File: src/rtl/seg7_pkg.sv
// Shared definitions for the seg7_scan display driver.
// Holds the active-high abcdefg segment patterns for the sixteen hex glyphs,
// the all-off pattern, and a constant ceil(log2) helper used to size the
// prescaler and digit-index counters.
package seg7_pkg;

    // Segment patterns, bit 6 = a ... bit 0 = g, 1 = segment lit.
    localparam logic [6:0] SEG_0   = 7'b1111110;
    localparam logic [6:0] SEG_1   = 7'b0110000;
    localparam logic [6:0] SEG_2   = 7'b1101101;
    localparam logic [6:0] SEG_3   = 7'b1111001;
    localparam logic [6:0] SEG_4   = 7'b0110011;
    localparam logic [6:0] SEG_5   = 7'b1011011;
    localparam logic [6:0] SEG_6   = 7'b1011111;
    localparam logic [6:0] SEG_7   = 7'b1110000;
    localparam logic [6:0] SEG_8   = 7'b1111111;
    localparam logic [6:0] SEG_9   = 7'b1111011;
    localparam logic [6:0] SEG_A   = 7'b1110111;
    localparam logic [6:0] SEG_B   = 7'b0011111;
    localparam logic [6:0] SEG_C   = 7'b1001110;
    localparam logic [6:0] SEG_D   = 7'b0111101;
    localparam logic [6:0] SEG_E   = 7'b1001111;
    localparam logic [6:0] SEG_F   = 7'b1000111;
    localparam logic [6:0] SEG_OFF = 7'b0000000;

    // Smallest r with 2**r >= n; returns 0 for n <= 1.
    function automatic int clog2(input int n);
        int r;
        r = 0;
        while ((32'sd1 <<< r) < n) begin
            r = r + 1;
        end
        return r;
    endfunction

endpackage

File: src/rtl/seg7_hex_dec.sv
// Combinational hex-to-seven-segment decoder.
// Ports:
//   nib_i  - 4-bit hex digit
//   seg_o  - active-high segment pattern, seg_o[6] = a ... seg_o[0] = g
module seg7_hex_dec
    import seg7_pkg::*;
(
    input  logic [3:0] nib_i,
    output logic [6:0] seg_o
);

    // Glyph lookup for the sixteen hex digits.
    always_comb begin
        seg_o = SEG_OFF;
        case (nib_i)
            4'h0:    seg_o = SEG_0;
            4'h1:    seg_o = SEG_1;
            4'h2:    seg_o = SEG_2;
            4'h3:    seg_o = SEG_3;
            4'h4:    seg_o = SEG_4;
            4'h5:    seg_o = SEG_5;
            4'h6:    seg_o = SEG_6;
            4'h7:    seg_o = SEG_7;
            4'h8:    seg_o = SEG_8;
            4'h9:    seg_o = SEG_9;
            4'hA:    seg_o = SEG_A;
            4'hB:    seg_o = SEG_B;
            4'hC:    seg_o = SEG_C;
            4'hD:    seg_o = SEG_D;
            4'hE:    seg_o = SEG_E;
            4'hF:    seg_o = SEG_F;
            default: seg_o = SEG_OFF;
        endcase
    end

endmodule

File: src/rtl/seg7_scan.sv
// Time-multiplexed driver for an NDIG-digit common-anode seven-segment display.
// A prescaler divides the clock into digit slots of SCAN_DIV cycles; each slot
// opens with BLANK_CYC cycles of all anodes off to suppress ghosting. Loads go
// to a pending shadow and are copied to the displayed (active) copy only at the
// frame boundary, so a frame never mixes old and new digits.
// Ports:
//   clk_i, rst_i  - clock, asynchronous active-high reset
//   value_i       - packed nibbles, digit 0 (rightmost) in value_i[3:0]
//   dp_i          - decimal point per digit
//   digit_en_i    - per-digit enable, 0 force-blanks the digit
//   blank_lz_i    - leading-zero blanking enable (used live, not shadowed)
//   load_i        - one-cycle strobe capturing value_i, dp_i, digit_en_i
//   seg_o         - segment pins a..g (bit 6 = a)
//   dp_out_o      - decimal point pin
//   an_o          - anode pins, at most one active
//   frame_done_o  - one-cycle pulse after the last slot of a frame ends
module seg7_scan
    import seg7_pkg::*;
#(
    parameter int NDIG           = 8,
    parameter int SCAN_DIV       = 100000,
    parameter int BLANK_CYC      = 1000,
    parameter int SEG_ACTIVE_LOW = 1,
    parameter int AN_ACTIVE_LOW  = 1
) (
    input  logic              clk_i,
    input  logic              rst_i,
    input  logic [4*NDIG-1:0] value_i,
    input  logic [NDIG-1:0]   dp_i,
    input  logic [NDIG-1:0]   digit_en_i,
    input  logic              blank_lz_i,
    input  logic              load_i,
    output logic [6:0]        seg_o,
    output logic              dp_out_o,
    output logic [NDIG-1:0]   an_o,
    output logic              frame_done_o
);

    localparam int PC_W  = (clog2(SCAN_DIV) < 1) ? 1 : clog2(SCAN_DIV);
    localparam int IDX_W = (clog2(NDIG) < 1) ? 1 : clog2(NDIG);

    localparam logic [PC_W-1:0]  PC_MAX   = PC_W'(SCAN_DIV - 1);
    localparam logic [PC_W-1:0]  PC_BLANK = PC_W'(BLANK_CYC);
    localparam logic [IDX_W-1:0] IDX_MAX  = IDX_W'(NDIG - 1);

    // Pin-level "everything off" values.
    localparam logic [6:0]      SEG_PIN_OFF = (SEG_ACTIVE_LOW != 0) ? 7'h7F : 7'h00;
    localparam logic            DP_PIN_OFF  = (SEG_ACTIVE_LOW != 0) ? 1'b1 : 1'b0;
    localparam logic [NDIG-1:0] AN_PIN_OFF  = (AN_ACTIVE_LOW != 0) ? {NDIG{1'b1}} : {NDIG{1'b0}};

    logic [PC_W-1:0]   pc_q,  pc_d;
    logic [IDX_W-1:0]  idx_q, idx_d;
    logic [4*NDIG-1:0] val_pend_q, val_pend_d, val_act_q, val_act_d;
    logic [NDIG-1:0]   dp_pend_q, dp_pend_d, dp_act_q, dp_act_d;
    logic [NDIG-1:0]   en_pend_q, en_pend_d, en_act_q, en_act_d;

    logic [6:0]        seg_q, seg_d;
    logic              dp_out_q, dp_out_d;
    logic [NDIG-1:0]   an_q, an_d;
    logic              frame_done_q, frame_done_d;

    logic              slot_end_s, frame_end_s;
    logic [3:0]        nib_s;
    logic [6:0]        seg_raw_s;
    logic              lz_s;

    assign slot_end_s  = (pc_q == PC_MAX);
    assign frame_end_s = slot_end_s && (idx_q == IDX_MAX);
    assign nib_s       = val_act_q[{idx_q, 2'b00} +: 4];

    seg7_hex_dec u_dec (
        .nib_i (nib_s),
        .seg_o (seg_raw_s)
    );

    // Scan counters and pending/active shadow transfer.
    always_comb begin
        pc_d       = pc_q;
        idx_d      = idx_q;
        val_pend_d = val_pend_q;
        dp_pend_d  = dp_pend_q;
        en_pend_d  = en_pend_q;
        val_act_d  = val_act_q;
        dp_act_d   = dp_act_q;
        en_act_d   = en_act_q;

        if (slot_end_s) begin
            pc_d  = {PC_W{1'b0}};
            idx_d = (idx_q == IDX_MAX) ? {IDX_W{1'b0}} : idx_q + IDX_W'(1);
        end else begin
            pc_d  = pc_q + PC_W'(1);
            idx_d = idx_q;
        end

        if (load_i) begin
            val_pend_d = value_i;
            dp_pend_d  = dp_i;
            en_pend_d  = digit_en_i;
        end else begin
            val_pend_d = val_pend_q;
            dp_pend_d  = dp_pend_q;
            en_pend_d  = en_pend_q;
        end

        // A load landing on the boundary bypasses the shadow so it shows next slot.
        if (frame_end_s) begin
            val_act_d = val_pend_d;
            dp_act_d  = dp_pend_d;
            en_act_d  = en_pend_d;
        end else begin
            val_act_d = val_act_q;
            dp_act_d  = dp_act_q;
            en_act_d  = en_act_q;
        end
    end

    // Blanking, anode select and pin polarity ahead of the output registers.
    always_comb begin
        seg_d        = SEG_OFF;
        dp_out_d     = 1'b0;
        an_d         = {NDIG{1'b0}};
        frame_done_d = frame_end_s;

        // Blank when this digit and everything above it is zero (never digit 0).
        lz_s = blank_lz_i && (idx_q != {IDX_W{1'b0}}) &&
               ((val_act_q >> {idx_q, 2'b00}) == {(4*NDIG){1'b0}});

        if (en_act_q[idx_q] && !lz_s) begin
            seg_d = seg_raw_s;
        end else begin
            seg_d = SEG_OFF;
        end

        if (en_act_q[idx_q]) begin
            dp_out_d = dp_act_q[idx_q];
        end else begin
            dp_out_d = 1'b0;
        end

        for (int i = 0; i < NDIG; i++) begin
            an_d[i] = (pc_q >= PC_BLANK) && (idx_q == IDX_W'(i));
        end

        if (SEG_ACTIVE_LOW != 0) begin
            seg_d    = ~seg_d;
            dp_out_d = ~dp_out_d;
        end else begin
            seg_d    = seg_d;
            dp_out_d = dp_out_d;
        end

        if (AN_ACTIVE_LOW != 0) begin
            an_d = ~an_d;
        end else begin
            an_d = an_d;
        end
    end

    // State and output registers.
    always_ff @(posedge clk_i or posedge rst_i) begin
        if (rst_i) begin
            pc_q         <= {PC_W{1'b0}};
            idx_q        <= {IDX_W{1'b0}};
            val_pend_q   <= {(4*NDIG){1'b0}};
            dp_pend_q    <= {NDIG{1'b0}};
            en_pend_q    <= {NDIG{1'b0}};
            val_act_q    <= {(4*NDIG){1'b0}};
            dp_act_q     <= {NDIG{1'b0}};
            en_act_q     <= {NDIG{1'b0}};
            seg_q        <= SEG_PIN_OFF;
            dp_out_q     <= DP_PIN_OFF;
            an_q         <= AN_PIN_OFF;
            frame_done_q <= 1'b0;
        end else begin
            pc_q         <= pc_d;
            idx_q        <= idx_d;
            val_pend_q   <= val_pend_d;
            dp_pend_q    <= dp_pend_d;
            en_pend_q    <= en_pend_d;
            val_act_q    <= val_act_d;
            dp_act_q     <= dp_act_d;
            en_act_q     <= en_act_d;
            seg_q        <= seg_d;
            dp_out_q     <= dp_out_d;
            an_q         <= an_d;
            frame_done_q <= frame_done_d;
        end
    end

    assign seg_o        = seg_q;
    assign dp_out_o     = dp_out_q;
    assign an_o         = an_q;
    assign frame_done_o = frame_done_q;

endmodule
File: config.mk
export PLATFORM = asap7
export DESIGN_NAME = seg7_scan
export DESIGN_NICKNAME = d
export VERILOG_FILES = /design/src/rtl/seg7_pkg.sv /design/src/rtl/seg7_hex_dec.sv /design/src/rtl/seg7_scan.sv
export SDC_FILE = /design/constraint.sdc
export NUM_CORES = 1
export LEC_CHECK = 0
export BUFFER_PORTS_ARGS = -buffer_cell BUFx2_ASAP7_75t_R
export CORE_MARGIN = 2
export CORE_UTILIZATION = 50
export CORNER = TC
export CTS_CLUSTER_DIAMETER = 25
export DETAILED_ROUTE_END_ITERATION = 12
export GPL_TIMING_DRIVEN = 0
export HOLD_SLACK_MARGIN = 3.0
export PLACE_DENSITY_LB_ADDON = 0.3
export SETUP_SLACK_MARGIN = 40.0
export SKIP_CTS_REPAIR_TIMING = 1
export SYNTH_ARGS = -nofsm -noshare
export SYNTH_HDL_FRONTEND = slang
export SYNTH_SLANG_ARGS = --single-unit
File: constraint.sdc
# times in ps, capacitances in fF
create_clock -name clk_i -period 745 [get_ports clk_i]
set_input_delay 111.75 -clock clk_i [delete_from_list [all_inputs] [get_ports clk_i]]
set_output_delay 111.75 -clock clk_i [all_outputs]
set_load 2 [all_outputs]
==> impl_metrics.tcl, run 1 <==
set metrics [dict create \
    cts_sinks 133 \
    routed_wl_mm 1.77 \
    leakagePower_nw 87.9 \
    worstSetupPathType "reg2reg" \
    worstPathRequired_ps 809 \
    worstPathCellList "OR5x1 -> OR5x1 -> OR5x1 -> OR3x1 -> OR2x2 -> XOR2x2 -> AND2x2" \
    powerDensity_nw_per_um2 3510 \
    maxCapViolations 0 \
    utilization 0.628 \
    synth.avg_cell_area_sq_um 0.156 \
    yosys_most_used_dff "DFFASRHQNx1" \
    grt_pass1_vias 5850 \
    crit_path_max_fanout 5 \
    ys_async_sr_fraction 1.00 \
    wl_m4_microns 171 \
    pre_cts_ws_ps 339 \
    worst_pin_slew_ps 112 \
    period_needed_ps 416 \
    cts-root-buf "BUFx4" \
    clkTransAtPathRegs_ps 15 \
    core_area_sq_um 179 \
    relSlewSlack 0.651 \
    slowest_stage "DFFASRHQNx1" \
    ff2ff_setup_slack_ps 329 \
    grt_use_total 0.0713 \
    dieWidth_microns 17.6 \
    wl_m2_microns 638 \
    worstSetupEndpointType "flop" \
    clock_path_buffers 2 \
    layout_common_cells "DFFASRHQNx1, TIEHIx1, BUFx2" \
    min_period_over_period 0.559 \
    rsz0062_at_grt "false" \
    peakVddDrop_mv 1.32 \
    synth_seq_area_share 0.543 \
    crit_arrival_ps 480 \
    cts_tree "done" \
    ant_nets 0 \
    wl_per_cell_microns 1.91 \
    ys.warnings.count 1 \
    nets 868 \
    die_y_microns 17.6 \
    cpMostUsedCell "OR5x1" \
    dp_hpwl_mm 1.34 \
    outcome "completed" \
    drive_gt1_frac 0.305 \
    drtIter0Drc 191 \
    grt_max_degree 51 \
    fillCellCount 899 \
    fin_skew_ps 6.36 \
    syn_area_sq_um 92.9 \
    start_util 0.518 \
    crit_path_start_kind "flop" \
    place_congestion 0.576 \
    fmax_mhz 2400 \
    power_w 0.000395 \
    htreeDepth 4 \
    vias_per_cell 6.75 \
    cts_inserted_buffers 17 \
    n_antenna_cell 0 \
    drc 0 \
    synth_cell_type_count 30 \
    rows 49 \
    io_buffer_count 67 \
    slew_viol_final 0 \
    setup_slack_ps 329 \
    drtPass1Iterations 4 \
    grt_first_pass_wirelength_mm 2.88 \
    hold_path_class "in2reg" \
    syn_to_final_growth_pct 21.1 \
    dieArea_sq_um 311 \
    dr_total_vias 6253 \
    hold_viol 0 \
    setup_violations 0 \
    ios 69 \
    syn-instance-count 596 \
    insertion_delay_ps 85 \
    stdcell_area_sq_um 113 \
    synth-seq-cells 133 \
    critPathMaxStageDelay_ps 78 \
    dpl-instance-area_sq_um 107 \
    wl_m3_microns 893 \
    grt-ovfl-total 0 \
]
logic make-up (layout without fill, tap and decap cells):
kind of cell    after synthesis  after routing  share of synthesized area
flops                       133            133                      0.543
fa+ha+maj                     1              1                    0.00141
buf+inv                      69            170                     0.0438
other cells                   1            133                   0.000471
xor+xnor                     14             14                     0.0242
compound gates              156            156                      0.170
simple gates                222            222                      0.217
flip-flops by register name (all words and copies together) (netlist names), 8 cells and up:
signal      flops
val_act_q      32
dp_pend_q       8
en_act_q        8
val_pend_q     32
en_pend_q       8
pc_q           17
dp_act_q        8
an_o            8
report_power, final:
part | switching [W] | internal, W | leakage [nW]
Combinational | 0.0000196 | 0.0000121 | 59.1
Sequential | 0.00000314 | 0.000150 | 21.5
Clock | 0.0000857 | 0.000125 | 7.33
per-stage QoR:
step	hold WS (ps)	TNS, ps	std cells
floorplan	55.2	0	728
global placement	57.3	-148	893
detailed placement	58.7	0	895
CTS	45.9	0	927
global route	42.8	0	927
finish	47.8	0	927
layer usage:
| layer | vias up | share of wire | track usage |
|---|---|---|---|
| M4 | 60 | 0.097 | 0.0249 |
| M1 | 2312 | - | - |
| M5 | 0 | 0.038 | 0.0238 |
| M3 | 402 | 0.50 | 0.142 |
| M2 | 3479 | 0.36 | 0.158 |
| M7 | - | 0 | 0 |
| M6 | 0 | 0 | 0 |
critical path: cells and delay by family, from the launching register on:
family / cells / cell delay (ps)
flip-flops: 1 / 78
AND/OR/NAND/NOR: 6 / 282
XOR/XNOR: 1 / 33
synth_stat cells (7+ instances only):
| master | instances | area, sq um |
|---|---|---|
| OA21x2 | 52 | 5.31 |
| OR3x1 | 16 | 1.40 |
| AND4x1 | 8 | 0.816 |
| AND3x1 | 18 | 1.57 |
| OAI21x1 | 7 | 0.816 |
| AO21x1 | 72 | 6.30 |
| INVx1 | 33 | 1.44 |
| BUFx2 | 36 | 2.62 |
| AO221x1 | 7 | 1.02 |
| NOR2x1 | 59 | 5.16 |
| DFFASRHQNx1 | 133 | 50.4 |
| XOR2x2 | 8 | 1.28 |
| AND2x2 | 35 | 3.06 |
| NAND2x1 | 63 | 5.51 |
worst paths after layout:
check | from | to | depth (start not counted)
worst max-delay path | pc_q[0] | pc_q[16] | 7
worst min-delay path | value_i[17] | val_pend_q[17] | 2
worst max register to register | pc_q[0] | pc_q[16] | 7
worst min register to register | pc_q[0] | pc_q[0] | 0
max in group asynchronous | rst_i | val_act_q[11] | 4
min in group asynchronous | rst_i | pc_q[0] | 2
cell type report:
| type | instances | area, sq um | area share |
|---|---|---|---|
| Sequential cell | 133 | 50.4 | 0.448 |
| Multi-Input combinational cell | 393 | 38.4 | 0.341 |
| Clock buffer | 23 | 4.34 | 0.0386 |
| Inverter | 33 | 1.49 | 0.0132 |
| Buffer | 36 | 2.62 | 0.0233 |
| Timing Repair Buffer | 69 | 5.76 | 0.0512 |
| Clock inverter | 9 | 0.816 | 0.00726 |
| Tie cell | 133 | 5.82 | 0.0517 |
| Tap cell | 98 | 2.86 | 0.0254 |
(Power assumes the default switching activity.)
==> run 2: changes to the inputs <==
clock period = 427 ps   (was 745 ps; I/O delays follow)
==> impl_metrics.tcl, run 2 (same netlist as run 1, synthesis figures left out) <==
set metrics [dict create \
    outcome "completed" \
    cpMostUsedCell "OR5x1" \
    r2r_cells 7 \
    grt-ovfl-total 0 \
    clkTransAtPathRegs_ps 15 \
    start_util 0.518 \
    place_congestion 0.576 \
    period_needed_ps 378 \
    grt_use_total 0.0733 \
    dp_hpwl_mm 1.37 \
    nets 928 \
    dieArea_sq_um 311 \
    vias_per_cell 6.50 \
    grt_max_degree 56 \
    fin_skew_ps 5.75 \
    core_area_sq_um 179 \
    leakagePower_nw 94.4 \
    drive_gt1_frac 0.352 \
    timing.rr.start "pc_q[4]" \
    insertion_delay_ps 85 \
    powerDensity_nw_per_um2 6090 \
    hold_viol 0 \
    clock_path_buffers 2 \
    power_w 0.000715 \
    crit_start "pc_q[4]" \
    hold_path_class "in2async" \
    wl_per_cell_microns 1.89 \
    worstSetupPathType "reg2reg" \
    rsz0062_at_grt "false" \
    wl_m4_microns 195 \
    die_y_microns 17.6 \
    rows 49 \
    peakVddDrop_mv 2.43 \
    dieWidth_microns 17.6 \
    dr_total_vias 6417 \
    routed_wl_mm 1.87 \
    crit_arrival_ps 443 \
    ant_nets 0 \
    worst_pin_slew_ps 101 \
    worstPathRequired_ps 492 \
    crit_path_max_fanout 5 \
    setup_violations 0 \
    cts_sinks 133 \
    io_buffer_count 67 \
    cts-root-buf "BUFx4" \
    fillCellCount 872 \
    wl_m2_microns 655 \
    stdcell_count 987 \
    worstPathCellList "OR5x1 -> OR5x1 -> OR5x1 -> OR3x1 -> OR2x2 -> XOR2x2 -> AND2x2" \
    drtPass1Iterations 4 \
    cts_tree "done" \
    path_buf_inv 0 \
    crit_path_start_kind "flop" \
    final_common_cell "BUFx2" \
    critPathMaxStageDelay_ps 67 \
    cts_inserted_buffers 17 \
    cpLargestDelayFamily "simple AND/OR/NAND/NOR gates" \
    relSlewSlack 0.683 \
    grt_pass1_vias 6057 \
    layout_common_cells "BUFx2, DFFASRHQNx1, TIEHIx1" \
    slowest_stage "DFFASRHQNx1" \
    syn_to_final_growth_pct 26.3 \
    place_inst 895 \
    htreeDepth 4 \
    stdcell_area_sq_um 117 \
    worstSetupEndpointType "flop" \
    ff2ff_setup_slack_ps 49 \
    fmax_mhz 2650 \
    fin_tns_setup_ps 0 \
    drc 0 \
    dpl-instance-area_sq_um 107 \
    slew_viol_final 0 \
    wl_m3_microns 943 \
    min_period_over_period 0.885 \
    grt_first_pass_wirelength_mm 2.95 \
    r2r_end "pc_q[16]" \
    n_antenna_cell 0 \
    drtIter0Drc 150 \
    ios 69 \
    reg_top3 "val_act_q (32), val_pend_q (32), pc_q (17)" \
    maxCapViolations 0 \
]
-- run 2: cell count changes in the layout (fill, tap and decap cells not counted), sizes merged --
cell  change
INV       -5
BUF      +65
-- run 2: layout make-up --
type | count | area [sq um] | area share
Buffer | 36 | 2.73 | 0.0232
Clock buffer | 28 | 5.03 | 0.0429
Multi-Input combinational cell | 393 | 38.4 | 0.327
Inverter | 33 | 1.49 | 0.0127
Tap cell | 98 | 2.86 | 0.0243
Clock inverter | 4 | 0.350 | 0.00298
Tie cell | 133 | 5.82 | 0.0496
Sequential cell | 133 | 50.4 | 0.430
Timing Repair Buffer | 129 | 10.3 | 0.0877
-- run 2: power breakdown --
group          switching [W]   total, W  internal (W)  leakage (nW)
clock network       0.000144   0.000385      0.000241          7.73
logic              0.0000360  0.0000629     0.0000268          65.2
registers         0.00000550   0.000267      0.000262          21.5
-- run 2: worst max path at each step --
stage / end / cells past startpoint
6_report: pc_q[16] / 7
5_1_grt: val_act_q[22] / 10
4_1_cts: pc_q[16] / 7
3_5_place_dp: pc_q[16] / 7
3_3_place_gp: pc_q[16] / 7
2_1_floorplan: pc_q[16] / 7
-- run 2: worst min-delay path, delay by kind of cell --
| family | cells | cell delay [ps] |
|---|---|---|
| buffers and inverters | 3 | 65 |
-- run 2: stage by stage --
stage	setup WS [ps]	hold slack, ps	util
3_5_place_dp	21.6	58.3	0.599
3_3_place_gp	25.8	57.4	0.594
2_1_floorplan	40.2	55.2	-
6_report	49.1	18.4	0.655
4_1_cts	16.1	-1.16	0.629
5_1_grt	40.2	14.8	0.655
-- run 2: per-layer routing --
metal  global-route usage  share of wire  up-vias
M7                      0              0        -
M6                      0              0        0
M5                 0.0221          0.038        0
M4                 0.0279           0.10       55
M3                  0.150           0.51      389
M2                  0.158           0.35     3541
M1                      -              -     2432
==> run 3: changes to the inputs <==
clock period = 320 ps   (was 427 ps; I/O delays follow)
==> impl_metrics.tcl, run 3 (same netlist as run 1, synthesis figures left out) <==
set metrics [dict create \
    grt_first_pass_wirelength_mm 2.93 \
    worst_pin_slew_ps 138 \
    crit_path_start_kind "flop" \
    core_area_sq_um 179 \
    slew_viol_final 0 \
    crit_start "pc_q[0]" \
    worstPathRequired_ps 383 \
    fmax_mhz 2740 \
    final_common_cell "BUFx2" \
    wl_m3_mm 1.07 \
    seqPwrFrac 0.370 \
    drtIter0Drc 180 \
    place_congestion 0.574 \
    worstSetupPathType "reg2reg" \
    hold_path_class "in2reg" \
    setup_violations 57 \
    nets 1000 \
    grt_max_degree 55 \
    rows 49 \
    powerDensity_nw_per_um2 7550 \
    syn_to_final_growth_pct 37.4 \
    wl_per_cell_microns 1.92 \
    dr_total_vias 6874 \
    io_buffer_count 67 \
    drtPass1Iterations 4 \
    grt_pass1_vias 5945 \
    p_comb_frac 0.097 \
    crit_arrival_ps 428 \
    p_clk_frac 0.533 \
    htreeDepth 4 \
    ff2ff_setup_slack_ps -45 \
    r2r_end "pc_q[16]" \
    cts-root-buf "BUFx4" \
    fin_skew_ps 7.10 \
    period_needed_ps 365 \
    hold_viol 0 \
    p_int_w 0.000717 \
    swShare 0.256 \
    ios 69 \
    routed_wl_mm 2.03 \
    insertion_delay_ps 86 \
    grt-ovfl-total 0 \
    min_period_over_period 1.14 \
    stdcell_area_sq_um 128 \
    dieWidth_microns 17.6 \
    cts_inserted_buffers 17 \
    dp_hpwl_mm 1.39 \
    relSlewSlack 0.570 \
    wl_m2_microns 683 \
    die_y_microns 17.6 \
    worstSetupEndpointType "flop" \
    dieArea_sq_um 311 \
    violations "setup timing" \
    reg_top3 "val_act_q (32), val_pend_q (32), pc_q (17)" \
    clkTransAtPathRegs_ps 14 \
    start_util 0.518 \
    clock_path_buffers 2 \
    outcome "complete, but fails checks" \
    p_switching_w 0.000247 \
    n_antenna_cell 0 \
    r2r_cells 7 \
    grt_use_total 0.0731 \
    crit_end "pc_q[16]" \
    timing.rr.start "pc_q[0]" \
    rsz0062_at_grt "true" \
    cts_tree "done" \
    ant_nets 0 \
    setup_slack_ps -44.8 \
    whs_ps 5.70 \
    drc 0 \
    vias_per_cell 6.50 \
    crit_path_max_fanout 4 \
    cts_sinks 133 \
    maxCapViolations 0 \
    layout_common_cells "BUFx2, DFFASRHQNx1, TIEHIx1" \
    wl_m4_microns 194 \
    drive_gt1_frac 0.415 \
    hold_depth 3 \
    dpl-instance-area_sq_um 110 \
    leakagePower_nw 119 \
    peakVddDrop_mv 3.32 \
]
## run 3: cell count changes in the layout (fill, tap and decap cells not counted), moves of 9 or more
cell     delta
BUFx6f     +15
NAND2x1     -9
NAND2x2     +9
BUFx12f    +15
BUFx3      +10
BUFx2      +27
## run 3: power by group through the flow
stage | logic, W | clock network, W | registers (W)
after floorplan | 0.0000519 | 0 | 0.000363
after global placement | 0.0000679 | 0 | 0.000364
after detailed placement | 0.0000725 | 0 | 0.000364
after CTS | 0.0000727 | 0.000518 | 0.000357
after global routing | 0.0000985 | 0.000535 | 0.000357
final | 0.0000938 | 0.000513 | 0.000357
## run 3: per-stage QoR
step	worst slack, ps	util	instances	setup TNS, ps	total power, W
after floorplan	-65.0	-	728	-597	0.000415
after global placement	-79.1	0.607	893	-1587	0.000432
after detailed placement	-86.6	0.612	895	-1781	0.000436
after CTS	-94.3	0.642	925	-2107	0.000948
after global routing	-51.0	0.712	1057	-2384	0.000991
final	-44.8	0.712	1057	-2010	0.000964
## run 3: area by class of cell
class                      instances  area (sq um)
fill                             826          51.6
sequential                       133          50.4
multi-input combinational        393          39.4
timing repair buffer             201          16.6
tie                              133          5.82
buffer                            36          5.70
clock buffer                      26          5.02
tap                               98          2.86
inverter                          33          1.57
clock inverter                     4         0.350
## run 3: metal layers
metal | vias up | GRT usage | share of wire
M4 | 62 | 0.0270 | 0.096
M7 | - | 0 | 0.0035
M6 | 4 | 0 | 0
M2 | 3795 | 0.154 | 0.34
M5 | 6 | 0.0223 | 0.037
M1 | 2573 | - | -
M3 | 434 | 0.152 | 0.53
## run 3: worst min-delay path by stage
| stage | from | end | slack (ps) |
|---|---|---|---|
| after CTS | digit_en_i[5] | en_pend_q[5] | -16 |
| after global routing | value_i[20] | val_pend_q[20] | 2 |
| after detailed placement | pc_q[0] | pc_q[0] | 59 |
| after global placement | pc_q[0] | pc_q[0] | 57 |
| final | value_i[20] | val_pend_q[20] | 6 |
| after floorplan | pc_q[0] | pc_q[0] | 55 |
## run 3: critical path, stage by stage (launching register included)
cell and delay [ps]:
DFFASRHQNx1 70, OR5x1 53, OR5x1 46, OR5x1 56, OR3x1 38, OR2x2 29, XOR2x2 32, AND2x2 19
